File: src/rtl/axi4s_sync_fifo.sv
// Single-clock AXI4-Stream FIFO: a DEPTH-1 entry RAM feeding a first-word fall-through output register.
// Define AXI4S_FIFO_PACKET_MODE_EN for store-and-forward operation; cut-through otherwise.
module axi4s_sync_fifo #(
  parameter  int TDATA_WIDTH = 8,
  parameter  int TUSER_WIDTH = 1,
  parameter  int TDEST_WIDTH = 1,
  parameter  int TID_WIDTH   = 1,
  parameter  int DEPTH       = 16,
  localparam int TKEEP_WIDTH = TDATA_WIDTH / 8,
  localparam int CW          = $clog2(DEPTH + 1)
) (
  input  logic                   aclk,
  input  logic                   areset,
  input  logic                   s_axis_tvalid,
  output logic                   s_axis_tready,
  input  logic [TDATA_WIDTH-1:0] s_axis_tdata,
  input  logic [TKEEP_WIDTH-1:0] s_axis_tkeep,
  input  logic [TKEEP_WIDTH-1:0] s_axis_tstrb,
  input  logic [TUSER_WIDTH-1:0] s_axis_tuser,
  input  logic [TDEST_WIDTH-1:0] s_axis_tdest,
  input  logic [TID_WIDTH-1:0]   s_axis_tid,
  input  logic                   s_axis_tlast,
  output logic                   m_axis_tvalid,
  input  logic                   m_axis_tready,
  output logic [TDATA_WIDTH-1:0] m_axis_tdata,
  output logic [TKEEP_WIDTH-1:0] m_axis_tkeep,
  output logic [TKEEP_WIDTH-1:0] m_axis_tstrb,
  output logic [TUSER_WIDTH-1:0] m_axis_tuser,
  output logic [TDEST_WIDTH-1:0] m_axis_tdest,
  output logic [TID_WIDTH-1:0]   m_axis_tid,
  output logic                   m_axis_tlast,
  output logic [CW-1:0]          fill_count,
  output logic                   full,
  output logic                   empty
);

  localparam int RAM_DEPTH = DEPTH - 1;
  localparam int PW = (RAM_DEPTH > 1) ? $clog2(RAM_DEPTH) : 1;
  localparam int EW = TDATA_WIDTH + 2 * TKEEP_WIDTH + TUSER_WIDTH + TDEST_WIDTH + TID_WIDTH + 1;
  localparam logic [PW-1:0] PTR_LAST = PW'(RAM_DEPTH - 1);
  localparam logic [CW-1:0] FILL_MAX = CW'(DEPTH);

  logic [EW-1:0] mem_q [RAM_DEPTH];
  logic [EW-1:0] out_q, out_d;
  logic          out_full_q, out_full_d;
  logic [PW-1:0] wr_ptr_q, wr_ptr_d;
  logic [PW-1:0] rd_ptr_q, rd_ptr_d;
  logic [CW-1:0] ram_count_q, ram_count_d;
  logic [CW-1:0] fill_count_q, fill_count_d;
  logic          full_q, full_d;
  logic          empty_q, empty_d;
  logic          ready_q, ready_d;
  logic [EW-1:0] s_beat;
  logic          wr_en, rd_en, out_load, ram_pop, ram_push, m_valid;

  assign s_beat = {s_axis_tdata, s_axis_tkeep, s_axis_tstrb, s_axis_tuser,
                   s_axis_tdest, s_axis_tid, s_axis_tlast};
  assign {m_axis_tdata, m_axis_tkeep, m_axis_tstrb, m_axis_tuser,
          m_axis_tdest, m_axis_tid, m_axis_tlast} = out_q;

  assign s_axis_tready = ready_q && !areset;
  assign m_axis_tvalid = m_valid;
  assign fill_count    = fill_count_q;
  assign full          = full_q;
  assign empty         = empty_q;

  assign wr_en    = s_axis_tvalid && s_axis_tready;
  assign rd_en    = m_valid && m_axis_tready;
  assign out_load = !out_full_q || rd_en;
  assign ram_pop  = out_load && (ram_count_q != '0);
  // A write bypasses the RAM only when the output register is free and nothing older is queued.
  assign ram_push = wr_en && !(out_load && (ram_count_q == '0));

`ifdef AXI4S_FIFO_PACKET_MODE_EN
  logic [CW-1:0] pkt_count_q, pkt_count_d;

  always_comb begin
    pkt_count_d = pkt_count_q + CW'(wr_en && s_axis_tlast) - CW'(rd_en && m_axis_tlast);
  end

  always_ff @(posedge aclk) begin
    if (areset) pkt_count_q <= '0;
    else        pkt_count_q <= pkt_count_d;
  end

  // Releasing beats while full lets an oversize packet drain instead of deadlocking.
  assign m_valid = out_full_q && ((pkt_count_q != '0) || full_q);
`else
  assign m_valid = out_full_q;
`endif

  always_comb begin
    out_d      = out_q;
    out_full_d = out_full_q;
    if (ram_pop) begin
      out_d      = mem_q[rd_ptr_q];
      out_full_d = 1'b1;
    end else if (out_load) begin
      if (wr_en) begin
        out_d      = s_beat;
        out_full_d = 1'b1;
      end else begin
        out_full_d = 1'b0;
      end
    end

    wr_ptr_d = wr_ptr_q;
    if (ram_push) wr_ptr_d = (wr_ptr_q == PTR_LAST) ? '0 : wr_ptr_q + PW'(1);
    rd_ptr_d = rd_ptr_q;
    if (ram_pop) rd_ptr_d = (rd_ptr_q == PTR_LAST) ? '0 : rd_ptr_q + PW'(1);

    ram_count_d  = ram_count_q + CW'(ram_push) - CW'(ram_pop);
    fill_count_d = fill_count_q + CW'(wr_en) - CW'(rd_en);
    full_d       = (fill_count_d == FILL_MAX);
    empty_d      = (fill_count_d == '0);
    ready_d      = !full_d;
  end

  always_ff @(posedge aclk) begin
    if (areset) begin
      out_q        <= '0;
      out_full_q   <= 1'b0;
      wr_ptr_q     <= '0;
      rd_ptr_q     <= '0;
      ram_count_q  <= '0;
      fill_count_q <= '0;
      full_q       <= 1'b0;
      empty_q      <= 1'b1;
      ready_q      <= 1'b0;
    end else begin
      out_q        <= out_d;
      out_full_q   <= out_full_d;
      wr_ptr_q     <= wr_ptr_d;
      rd_ptr_q     <= rd_ptr_d;
      ram_count_q  <= ram_count_d;
      fill_count_q <= fill_count_d;
      full_q       <= full_d;
      empty_q      <= empty_d;
      ready_q      <= ready_d;
    end
  end

  // Storage array is deliberately left out of reset.
  always_ff @(posedge aclk) begin
    if (ram_push) mem_q[wr_ptr_q] <= s_beat;
  end

endmodule

File: config.mk
export PLATFORM = asap7
export DESIGN_NAME = axi4s_sync_fifo
export DESIGN_NICKNAME = d
export VERILOG_FILES = /design/src/rtl/axi4s_sync_fifo.sv
export SDC_FILE = /design/constraint.sdc
export NUM_CORES = 1
export LEC_CHECK = 0
export BUFFER_PORTS_ARGS = -buffer_cell BUFx4_ASAP7_75t_R
export CORE_MARGIN = 1.5
export CORE_UTILIZATION = 25
export CORNER = TC
export DETAILED_ROUTE_END_ITERATION = 8
export PLACE_DENSITY_LB_ADDON = 0.1
export SYNTH_ARGS = -nofsm -noshare
export SYNTH_HDL_FRONTEND = slang
export SYNTH_SLANG_ARGS = --single-unit
File: constraint.sdc
# times in ps, capacitances in fF
create_clock -name aclk -period 640 [get_ports aclk]
set_input_delay 64 -clock aclk [delete_from_list [all_inputs] [get_ports aclk]]
set_output_delay 64 -clock aclk [all_outputs]
set_load 1 [all_outputs]
* Word level (Yosys, flattened, before mapping)
Memory sizes are Yosys's and may differ from the RTL's. A register that Yosys moved wholly into a read port is not among the register bits. Index checks and enable logic that the tools add are counted.
Storage, ports and cells: input port bits 18, logic and storage cells 48, memories kept 1, bits in writable memories 210, register bits 36, output and inout bits 23
Memory list:
- mem_q | depth 15, width 14, read ports 1, clocked after memory_dff 1, write ports 1, RTL line 43 | logic [EW-1:0] mem_q [RAM_DEPTH];
Cells by class: mux-type cells 12, add/subtract/negate cells 6, reductions and logical operators 17, equality and inequality tests 3
Operators with widths (count):
- 2-to-1 mux 14 bit | 3
- 2-to-1 mux 4 bit | 4
- adder 5 x 1 -> 5 bit | 2
- logical NOT 5 bit | 2
- subtractor 5 x 1 -> 5 bit | 2
- adder 4 x 1 -> 4 bit (second input constant) | 2
- == test 4 bit (second input constant) | 2
- logical AND 1 bit | 6
- == test 5 bit (second input constant) | 1
- 2-to-1 mux 1 bit | 5
- nonzero test 5 bit | 1
- logical NOT 1 bit | 4
- nonzero test 2 bit | 2
- AND reduction 2 bit | 1
- logical OR 1 bit | 1

* Longest topological paths before layout
Gate-level depths: netlist (run 1).
word-level depth 7, gate-level depth with buffers 12, depth with buffers taken out 11

* Worst setup path before layout (run 1)
Ideal clock, no wire load.
path kind in2reg, from input areset, to register full_q (netlist: full), arrival time 380.8 ps, library setup time 21.4 ps, data required time 618.6 ps, cell stages on the path 11, path buffers 2, path slack 237.8 ps, cell sequence OR2x2 > BUFx3 > OA211x2 > BUFx3 > OAI21x1 > FAx1 > XNOR2x2 > XNOR2x2 > OR2x2 > OR5x1 > NOR3x1
On the way: cells in the longest elaborated chain, start to end 6
Ends and longest elaborated chain:
- from (decl) | RTL line 13 | input logic areset,
- logical NOT 1 bit | RTL line 61 | assign s_axis_tready = ready_q && !areset;
- logical AND 1 bit | RTL line 61
- logical AND 1 bit | RTL line 67 | assign wr_en = s_axis_tvalid && s_axis_tready;
- adder 5 x 1 -> 5 bit | RTL line 113 | fill_count_d = fill_count_q + CW'(wr_en) - CW'(rd_en);
- subtractor 5 x 1 -> 5 bit | RTL line 113
- == test 5 bit | RTL line 114 | full_d = (fill_count_d == FILL_MAX);
- to (signal assigned) | RTL line 137 | full_q <= full_d;
- to (decl) | RTL line 50 | logic full_q, full_d;
Parallel ways exist; a longest one is shown, timed or not. A chain may end at the register's enable or synchronous reset.

* Final worst setup path (run 1)
from register ram_count_q[1], to memory mem_q[3][12] in the netlist's numbering
On the way: cells in the longest elaborated chain, start to end 6
Ends and longest elaborated chain:
- from (decl) | RTL line 48 | logic [CW-1:0] ram_count_q, ram_count_d;
- from (signal assigned) | RTL line 135 | ram_count_q <= ram_count_d;
- logical NOT 5 bit | RTL line 72 | assign ram_push = wr_en && !(out_load && (ram_count_q == '0));
- logical AND 1 bit | RTL line 72
- logical NOT 1 bit | RTL line 72
- logical AND 1 bit | RTL line 72
- 2-to-1 mux 1 bit | RTL line 145 | if (ram_push) mem_q[wr_ptr_q] <= s_beat;
- 2-to-1 mux 1 bit (not written as such) | RTL line 145
- to (decl) | RTL line 43
No other way between the ends.

==> results of run 1 <==
-- kinds of logic after synthesis --
logic type	share of synthesized area
flops	0.428
xor+xnor	0.00941
fa+ha+maj	0.00239
simple gates	0.233
compound gates	0.241
buf+inv	0.0871
-- per-stage QoR --
stage | util | instance area (µm²) | power (mW) | worst slack [ps] | hold WS [ps]
CTS | 0.267 | 180 | 1.50 | 212 | 1.79
global placement | 0.257 | 174 | 1.11 | 196 | 65.5
global route | 0.267 | 180 | 1.53 | 196 | 1.69
finish | 0.267 | 180 | 1.48 | 211 | 4.94
floorplan | - | 170 | 1.03 | 238 | 63.8
detailed placement | 0.257 | 174 | 1.11 | 192 | 65.3
-- sequential cells by signal, summed over array words and instances (netlist names), named ones only --
| name | count |
|---|---|
| out_q | 14 |
| full | 1 |
| ready_q | 1 |
| empty | 1 |
| fill_count | 5 |
| mem_q | 210 |
| ram_count_q | 5 |
| wr_ptr_q | 4 |
| m_axis_tvalid | 1 |
| rd_ptr_q | 4 |
-- worst register-to-register path: stages (launching register included) --
cell	delay (ps)
DFFHQNx1	82
AND5x2	61
AOI211x1	69
AND5x1	104
BUFx3	56
NOR2x1	23
AO21x1	19
-- cell type report --
class,instances,area (µm²),share of cell area
well taps,241,7.03,0.0390
repair buffers,60,6.01,0.0333
flip-flops and latches,250,72.9,0.405
clock inverters,3,0.335,0.00186
multi-input cells,840,82.7,0.459
clock buffers,25,6.36,0.0353
inverters,110,4.84,0.0269
-- worst min-delay path by stage --
| stage | cells past startpoint | slack (ps) | end | startpoint |
|---|---|---|---|---|
| CTS | 2 | 2 | m_axis_tvalid | areset |
| global placement | 2 | 66 | mem_q[11][2] | mem_q[11][2] |
| detailed placement | 2 | 65 | mem_q[13][12] | mem_q[13][12] |
| finish | 2 | 5 | m_axis_tvalid | areset |
| floorplan | 2 | 64 | mem_q[11][10] | mem_q[11][10] |
| global route | 2 | 2 | m_axis_tvalid | areset |
-- where the power goes --
group	leakage (nW)	internal (mW)	switching [mW]
clock network	10.2	0.209	0.176
registers	54.8	0.566	0.0515
logic	96.4	0.246	0.229
-- Yosys cell counts, types with 2 or more instances --
cell type,number
AO32x1,15
AND2x2,20
BUFx6f,18
FAx1,2
AND5x1,3
BUFx12f,2
INVx1,109
NOR3x1,3
OR4x1,9
OR3x1,34
OR5x1,5
OA211x2,86
AO21x2,8
OA21x2,100
AND3x1,7
AO221x1,14
AO33x2,14
NOR2x1,129
OAI21x1,19
XNOR2x2,9
AOI21x1,7
BUFx3,23
BUFx2,62
DFFHQNx1,250
OR2x2,4
AOI211x1,2
AO21x1,118
BUFx4f,3
NAND2x1,221
AND4x1,5
-- metal layers --
layer	track usage	wire length, µm
M2	0.142	1910
M7	0	0
M5	0.0102	83
M6	0	0
M4	0.00864	163
M3	0.116	1990
==> impl_metrics.py, run 1 <==
metrics = {
    "routing": {
        "initial_drc_count": 220,
        "route.detailed.vias_per_inst": 7.20,
        "route.detailed.drc": 0,
        "detailedRoute.firstPassIterationCount": 3,
        "avgRoutedWirePerCell_um": 2.72,
        "vias": 11000,
        "totalWireLength_um": 4150,
        "route.antenna.remaining_nets": 0,
    },
    "clocking": {
        "number_of_h_tree_levels": 1,
        "cts_setup_buffers": 0,
        "cts_inserted_buffers": 17,
        "post_cts_hold_buffer_count": 0,
        "clock_sink_count": 250,
        "cts_buffer_depth": 3,
        "cts_tree": "built",
        "cts_repair_resize_count": 0,
        "clk_pin_slew_worst_paths_ps": 16,
        "insertion_delay_ps": 88,
        "clock-root-buffer": "BUFx8",
    },
    "place": {
        "gp_congestion": 0.535,
        "placed_cells": 1501,
        "numPortBuffers": 40,
        "dp_hpwl_um": 2560,
    },
    "setup_path": {
        "crit_type": "reg2reg",
        "critical-path-max-stage-delay_ps": 100,
        "timing.critical_path.from_type": "register",
        "worst-path-stages": 6,
        "r2r_setup_slack_ps": 211,
        "reg2reg_from": "ram_count_q[1]",
        "reg2reg_to": "mem_q[3][12]",
        "critical_path.max_fanout": 15,
        "reg2regPathDepth": 6,
        "critPathCapture": "mem_q[3][12]",
        "critPathTopFamily": "simple AND/OR/NAND/NOR gates",
        "worstPathRequired_ps": 712,
        "timing.critical_path.to_type": "register",
        "critical_path_buffer_and_inverter_count": 1,
        "worstPathArrival_ps": 501,
        "critical_path.cell_chain": "AND5x2 > AOI211x1 > AND5x1 > BUFx3 > NOR2x1 > AO21x1",
        "crit_path_top_delay_cell": "AND5x1",
        "setup.worst_path.start": "ram_count_q[1]",
    },
    "synth": {
        "yosysTopAreaCell": "DFFHQNx1",
        "synth.yosys.seq_area_share": 0.428,
        "yosysWarningCount": 1,
        "synth.distinct_cells": 37,
        "ffs_latches_synth": 250,
        "synth.cell_area_um2": 170,
        "avgSynthCellArea_um2": 0.130,
        "syn-instance-count": 1308,
        "net_count_of_the_mapped_netlist": 1328,
        "yosys-top-cells-area": "DFFHQNx1 43%, NAND2x1 11%, NOR2x1 6.6%, AO21x1 6.1%, OA21x2 6.0%",
        "async_reset_ff_frac": 0,
        "synth_top_flop_cell": "DFFHQNx1",
        "synth_top_area_share": 0.428,
    },
    "power_and_ir_drop": {
        "vdd_ir_drop_max_mv": 2.48,
        "power-per-cell-area_nw_per_um2": 8200,
        "power.leakage_nw": 161,
    },
    "layout": {
        "num-fill-cells": 3069,
        "fin_nets": 1299,
        "fin_cells": 1529,
        "antenna_cells": 0,
        "most-common-layout-cells": "248 x DFFHQNx1, 221 x NAND2x1, 129 x NOR2x1",
        "flow.area_growth_from_synthesis_pct": 5.72,
        "post_route_cells_drive_above_1_share": 0.262,
        "layout.cells.most_common": "DFFHQNx1",
    },
    "floorplanning": {
        "io_pins": 41,
        "design.die.area_um2": 848,
        "chipHeight_um": 29.1,
        "rows": 96,
        "design.core.area_um2": 676,
        "start_util": 0.252,
        "die_w_um": 29.1,
    },
    "grt": {
        "groute.usage.overall": 0.0573,
        "grt_overflow_total": 0,
        "grt_pass1_wl_um": 6060,
        "grt_start_max_net_pins": 74,
        "first_global_vias": 9702,
    },
    "sta": {
        "grt_setup_unrepaired": "false",
        "layout_min_cycle_time_ps": 429,
        "max_freq_mhz": 2330,
        "portion_of_the_clock_cycle_consumed_by_the_worst_path_in_the_final_layout": 0.670,
        "setup_total_negative_slack_ps": 0,
        "fin_worst_skew_ps": 8.68,
        "finalMaxSlewViolations": 0,
        "tightestPinTransition_ps": 209,
        "worst_max_slew_margin_expressed_relative_to_the_limit": 0.347,
        "number_of_hold_violations_in_the_final_report": 0,
        "timing.final.setup_violations": 0,
    },
    "run": {
        "drv.max_cap_violation_count": 0,
    },
    "min_path": {
        "hp-class": "in2reg",
    },
    "status": {
        "run_status": "completed",
    },
}
Power figures use the tool's default switching activity.
==> run 2: changes to the inputs <==
clock period = 390 ps   (was 640 ps; I/O delays follow)
==> run 2 against run 1 <==
  * Combinational power rose by 70%
  * Global-route usage is essentially flat
  * Clock power is 67% higher
  * Maximum frequency up 15%
  * First-iteration DRC count is 19% higher
  * Count of clock-buffer cells in the layout rose by 2
  * Total power up 66%
  * Sequential cell count unchanged
==> impl_metrics.py, run 2 (synthesis results as in run 1) <==
metrics = {
    "routing": {
        "route.detailed.drc": 0,
        "m3_length_um": 2010,
        "totalWireLength_um": 4170,
        "route.antenna.remaining_nets": 0,
        "vias": 11100,
        "route.detailed.vias_per_inst": 7.11,
        "m2Wirelength_um": 1920,
        "detailedRoute.firstPassIterationCount": 4,
        "initial_drc_count": 261,
        "avgRoutedWirePerCell_um": 2.66,
        "dr_wl_m4_um": 181,
    },
    "sta": {
        "portion_of_the_clock_cycle_consumed_by_the_worst_path_in_the_final_layout": 0.955,
        "max_freq_mhz": 2680,
        "layout_min_cycle_time_ps": 372,
        "setup_total_negative_slack_ps": 0,
        "tightestPinTransition_ps": 141,
        "worst_max_slew_margin_expressed_relative_to_the_limit": 0.558,
        "grt_setup_unrepaired": "false",
        "fin_worst_skew_ps": 9.58,
        "number_of_hold_violations_in_the_final_report": 0,
        "finalMaxSlewViolations": 0,
        "timing.final.setup_violations": 0,
    },
    "place": {
        "placed_cells": 1522,
        "numPortBuffers": 40,
        "gp_congestion": 0.518,
        "dp_hpwl_um": 2580,
    },
    "grt": {
        "grt_overflow_total": 0,
        "grt_pass1_wl_um": 6060,
        "first_global_vias": 9793,
        "groute.usage.overall": 0.0573,
        "grt_start_max_net_pins": 74,
    },
    "status": {
        "run_status": "completed",
    },
    "setup_path": {
        "timing.critical_path.to_type": "register",
        "worstPathRequired_ps": 474,
        "timing.critical_path.from_type": "register",
        "critical_path.max_fanout": 4,
        "r2r_setup_slack_ps": 18,
        "crit_type": "reg2reg",
        "worstPathArrival_ps": 457,
    },
    "floorplanning": {
        "design.core.area_um2": 676,
        "die_w_um": 29.1,
        "rows": 96,
        "start_util": 0.252,
        "io_pins": 41,
        "design.die.area_um2": 848,
        "chipHeight_um": 29.1,
    },
    "clocking": {
        "clock-root-buffer": "BUFx8",
        "cts_inserted_buffers": 17,
        "clock_sink_count": 250,
        "cts_tree": "built",
        "insertion_delay_ps": 89,
        "number_of_h_tree_levels": 1,
        "cts_buffer_depth": 3,
        "cts_setup_buffers": 0,
        "clk_pin_slew_worst_paths_ps": 17,
    },
    "power_and_ir_drop": {
        "vdd_ir_drop_max_mv": 3.58,
        "fin_total_pwr_mw": 2.46,
        "power-per-cell-area_nw_per_um2": 13300,
        "power.leakage_nw": 168,
    },
    "layout": {
        "antenna_cells": 0,
        "largest_register_ff_count": 210,
        "fin_cells": 1569,
        "post_route_cells_drive_above_1_share": 0.285,
        "layout.cells.most_common": "DFFHQNx1",
        "flow.area_growth_from_synthesis_pct": 8.11,
        "largest-register": "mem_q",
        "fin_nets": 1337,
        "top_regs": "mem_q: 210 flops, out_q: 14 flops",
        "most-common-layout-cells": "248 x DFFHQNx1, 221 x NAND2x1, 129 x NOR2x1",
    },
    "run": {
        "drv.max_cap_violation_count": 0,
    },
    "min_path": {
        "hp-class": "in2reg",
    },
}
==> run 2: stage by stage <==
step	instance area, µm²	hold WS (ps)	utilization	worst slack [ps]
floorplan	170	47.2	-	4.56
global placement	176	65.4	0.260	11.3
detailed placement	176	65.4	0.260	9.01
CTS	184	7.81	0.273	16.6
global route	184	8.32	0.273	3.38
finish	184	12.3	0.273	17.5
==> run 2: worst paths after layout <==
kind / depth (start not counted) / endpoint / start
max reg2reg: 10 / ready_q / ready_q
max: 10 / ready_q / ready_q
min reg2reg: 2 / mem_q[11][2] / mem_q[11][2]
min: 3 / mem_q[12][8] / s_axis_tdata[2]
==> run 2: power by group <==
group / switching [mW] / leakage, nW / internal [mW] / total (mW)
clock: 0.297 / 10.3 / 0.346 / 0.643
combinational: 0.388 / 103 / 0.421 / 0.809
sequential: 0.0767 / 54.8 / 0.929 / 1.01
total: 0.761 / 168 / 1.70 / 2.46
==> run 2: area by class of cell <==
cell class | count | area, µm²
clock buffer | 27 | 6.42
clock inverter | 3 | 0.569
fill | 3057 | 492
inverter | 110 | 4.84
multi-input combinational | 840 | 82.7
sequential | 250 | 72.9
tap | 241 | 7.03
timing repair buffer | 98 | 9.78
==> run 2: worst max-delay path, stage by stage, from the launching register on <==
cell	delay [ps]
DFFHQNx1	52
OR2x2	27
INVx2	12
OA211x2	45
OAI21x1	20
FAx1	29
XNOR2x2	36
XNOR2x2	35
OR2x2	22
OR5x1	59
OA21x2	31
==> run 2: layer usage <==
metal | up-vias | share of wire | global-route usage
M3 | 300 | 0.48 | 0.115
M5 | 0 | 0.015 | 0.00848
M1 | 4406 | - | -
M4 | 55 | 0.043 | 0.0113
M6 | 0 | 0 | 0
M7 | - | 0 | 0
M2 | 6388 | 0.46 | 0.142
==> run 2: repair_timing <==
| item | CTS | global route |
|---|---|---|
| gates resized for setup | 0 | 0 |
| hold buffers | 17 | 0 |
| endpoints found under the hold margin | 195 | 0 |
| endpoints found under the setup margin | 0 | 0 |
==> run 3: changes to the inputs <==
ABC_AREA = 1   (was default)
==> run 3 against run 2 <==
  * Synthesized area grew 8.2%
  * Register-to-register slack gained 30 ps
  * Highest routed layer unchanged
  * Largest power group unchanged
  * Routed wire length grew 5.6%
==> impl_metrics.py, run 3 <==
metrics = {
    "synth": {
        "synth_top_area_share": 0.395,
        "yosysWarningCount": 1,
        "net_count_of_the_mapped_netlist": 1325,
        "ffs_latches_synth": 250,
        "yosysTopAreaCell": "DFFHQNx1",
        "synth.distinct_cells": 29,
        "async_reset_ff_frac": 0,
        "syn-instance-count": 1305,
        "synth.yosys.seq_area_share": 0.395,
        "synth.cell_area_um2": 184,
        "yosysMostFrequentCell": "AOI21x1",
        "synth_top_flop_cell": "DFFHQNx1",
        "yosys-top-cells-area": "DFFHQNx1 40%, AOI21x1 17%, NOR2x1 12%, AOI211x1 6.7%, OAI21x1 4.9%",
        "avgSynthCellArea_um2": 0.141,
        "synth.cells.most_frequent": "264 x AOI21x1, 250 x DFFHQNx1, 244 x NOR2x1",
    },
    "clocking": {
        "cts_inserted_buffers": 17,
        "clock-root-buffer": "BUFx8",
        "number_of_h_tree_levels": 1,
        "cts_repair_resize_count": 0,
        "cts_tree": "built",
        "clock_sink_count": 250,
        "post_cts_hold_buffer_count": 12,
        "cts_setup_buffers": 0,
        "clk_pin_slew_worst_paths_ps": 16,
        "cts_buffer_depth": 3,
        "insertion_delay_ps": 86,
    },
    "floorplanning": {
        "io_pins": 41,
        "chipHeight_um": 30.2,
        "start_util": 0.252,
        "rows": 100,
        "design.core.area_um2": 732,
        "die_w_um": 30.2,
        "design.die.area_um2": 910,
    },
    "grt": {
        "grt_start_max_net_pins": 60,
        "groute.usage.overall": 0.0589,
        "first_global_vias": 10200,
        "grt_pass1_wl_um": 6530,
        "grt_overflow_total": 0,
    },
    "power_and_ir_drop": {
        "comb_power_share": 0.380,
        "power.leakage_nw": 178,
        "fin_total_pwr_mw": 2.65,
        "share_seq_of_total_power": 0.391,
        "power.internal_mw": 1.67,
        "netSwitchingPower_mw": 0.986,
        "vdd_ir_drop_max_mv": 4.39,
        "power.switching_fraction": 0.371,
        "power.clock.fraction": 0.229,
        "power-per-cell-area_nw_per_um2": 13400,
    },
    "layout": {
        "top_regs": "mem_q: 210 flops, out_q: 14 flops",
        "share_of_the_core_filled_with_cells_in_the_final_layout": 0.271,
        "most-common-layout-cells": "264 x AOI21x1, 247 x DFFHQNx1, 244 x NOR2x1",
        "post_route_cells_drive_above_1_share": 0.201,
        "fin_cells": 1575,
        "layout.cell_area.non_filler_um2": 199,
        "fin_nets": 1334,
        "antenna_cells": 0,
        "flow.area_growth_from_synthesis_pct": 7.70,
        "largest_register_ff_count": 210,
        "num-fill-cells": 3252,
        "largest-register": "mem_q",
        "layout.cells.most_common": "AOI21x1",
    },
    "routing": {
        "initial_drc_count": 82,
        "route.detailed.vias_per_inst": 6.99,
        "detailedRoute.firstPassIterationCount": 3,
        "m2Wirelength_um": 2040,
        "avgRoutedWirePerCell_um": 2.80,
        "dr_wl_m4_um": 143,
        "route.detailed.drc": 0,
        "route.antenna.remaining_nets": 0,
        "vias": 11000,
        "m3_length_um": 2160,
        "totalWireLength_um": 4410,
    },
    "sta": {
        "final.setup.worst_slack_ps": 47.5,
        "portion_of_the_clock_cycle_consumed_by_the_worst_path_in_the_final_layout": 0.878,
        "worst_max_slew_margin_expressed_relative_to_the_limit": 0.457,
        "finalMaxSlewViolations": 0,
        "setup_total_negative_slack_ps": 0,
        "whs_ps": 6.26,
        "fin_worst_skew_ps": 7.72,
        "number_of_hold_violations_in_the_final_report": 0,
        "tightestPinTransition_ps": 174,
        "max_freq_mhz": 2920,
        "layout_min_cycle_time_ps": 342,
        "grt_setup_unrepaired": "false",
        "timing.final.setup_violations": 0,
    },
    "place": {
        "detailed_place.area_um2": 191,
        "gp_congestion": 0.519,
        "post-place-ws_ps": 47.0,
        "placed_cells": 1533,
        "numPortBuffers": 40,
        "dp_hpwl_um": 2780,
    },
    "setup_path": {
        "worstPathRequired_ps": 457,
        "timing.critical_path.from_type": "register",
        "timing.critical_path.to_type": "register",
        "worstPathArrival_ps": 410,
        "critical_path.max_fanout": 19,
        "crit_type": "reg2reg",
    },
    "status": {
        "run_status": "completed",
    },
    "min_path": {
        "hp-class": "in2reg",
    },
    "run": {
        "drv.max_cap_violation_count": 0,
    },
}
run 3: changes by cell type after synthesis, sizes merged, moves of 30 or more:
cell    change
AOI21     +257
NAND2     -179
NOR2      +115
AO21       -95
OA211      -86
OA21       -79
AOI211     +69
AND2       +63
OAI21      +58
INV        -57
OR3        -30
run 3: area by class of cell:
cell class / count / area [µm²] / share of cell area
inverters: 53 / 2.48 / 0.0125
multi-input cells: 893 / 99.6 / 0.501
repair buffers: 99 / 9.93 / 0.0500
clock inverters: 1 / 0.0729 / 0.000367
flip-flops and latches: 250 / 73.0 / 0.367
clock buffers: 28 / 6.30 / 0.0317
well taps: 251 / 7.32 / 0.0368
run 3: worst paths after layout:
path / from / to / cells past startpoint / slack (ps)
setup / recovery: m_axis_tvalid / mem_q[2][3] / 8 / 48
setup reg to reg: m_axis_tvalid / mem_q[2][3] / 8 / 48
hold / removal: s_axis_tuser / mem_q[0][3] / 3 / 6
hold reg to reg: mem_q[10][0] / mem_q[10][0] / 1 / 52
run 3: per-layer routing:
metal  track usage  vias to the layer above  share of wire
M7               0                        -              0
M4         0.00852                       56          0.032
M6               0                        0              0
M1               -                     4362              -
M2           0.146                     6376           0.46
M3           0.121                      219           0.49
M5         0.00886                        0          0.015
run 3: worst max-delay path, stage by stage, from the launching register on:
cell and delay, ps:
DFFHQNx1 63, NOR2x1 25, INVx1 25, AO21x2 41, INVx6 36, NAND3x2 27, BUFx3 43, NOR2x1 23
AOI21x1 16
run 3: cell families after synthesis:
kind of cell    count (synthesis)  synth area share
buf+inv                       162            0.0648
fa+ha+maj                       2           0.00221
simple gates                  407             0.212
flops                         250             0.395
compound gates                478             0.320
xor+xnor                        6           0.00522
run 3: power groups by stage:
stage	combinational (mW)	sequential [mW]	clock, mW
final	1.01	1.04	0.608
after global routing	1.08	1.04	0.646
after CTS	1.03	1.04	0.627
after detailed placement	1.03	1.06	0
after global placement	1.03	1.06	0
after floorplan	0.828	1.05	0
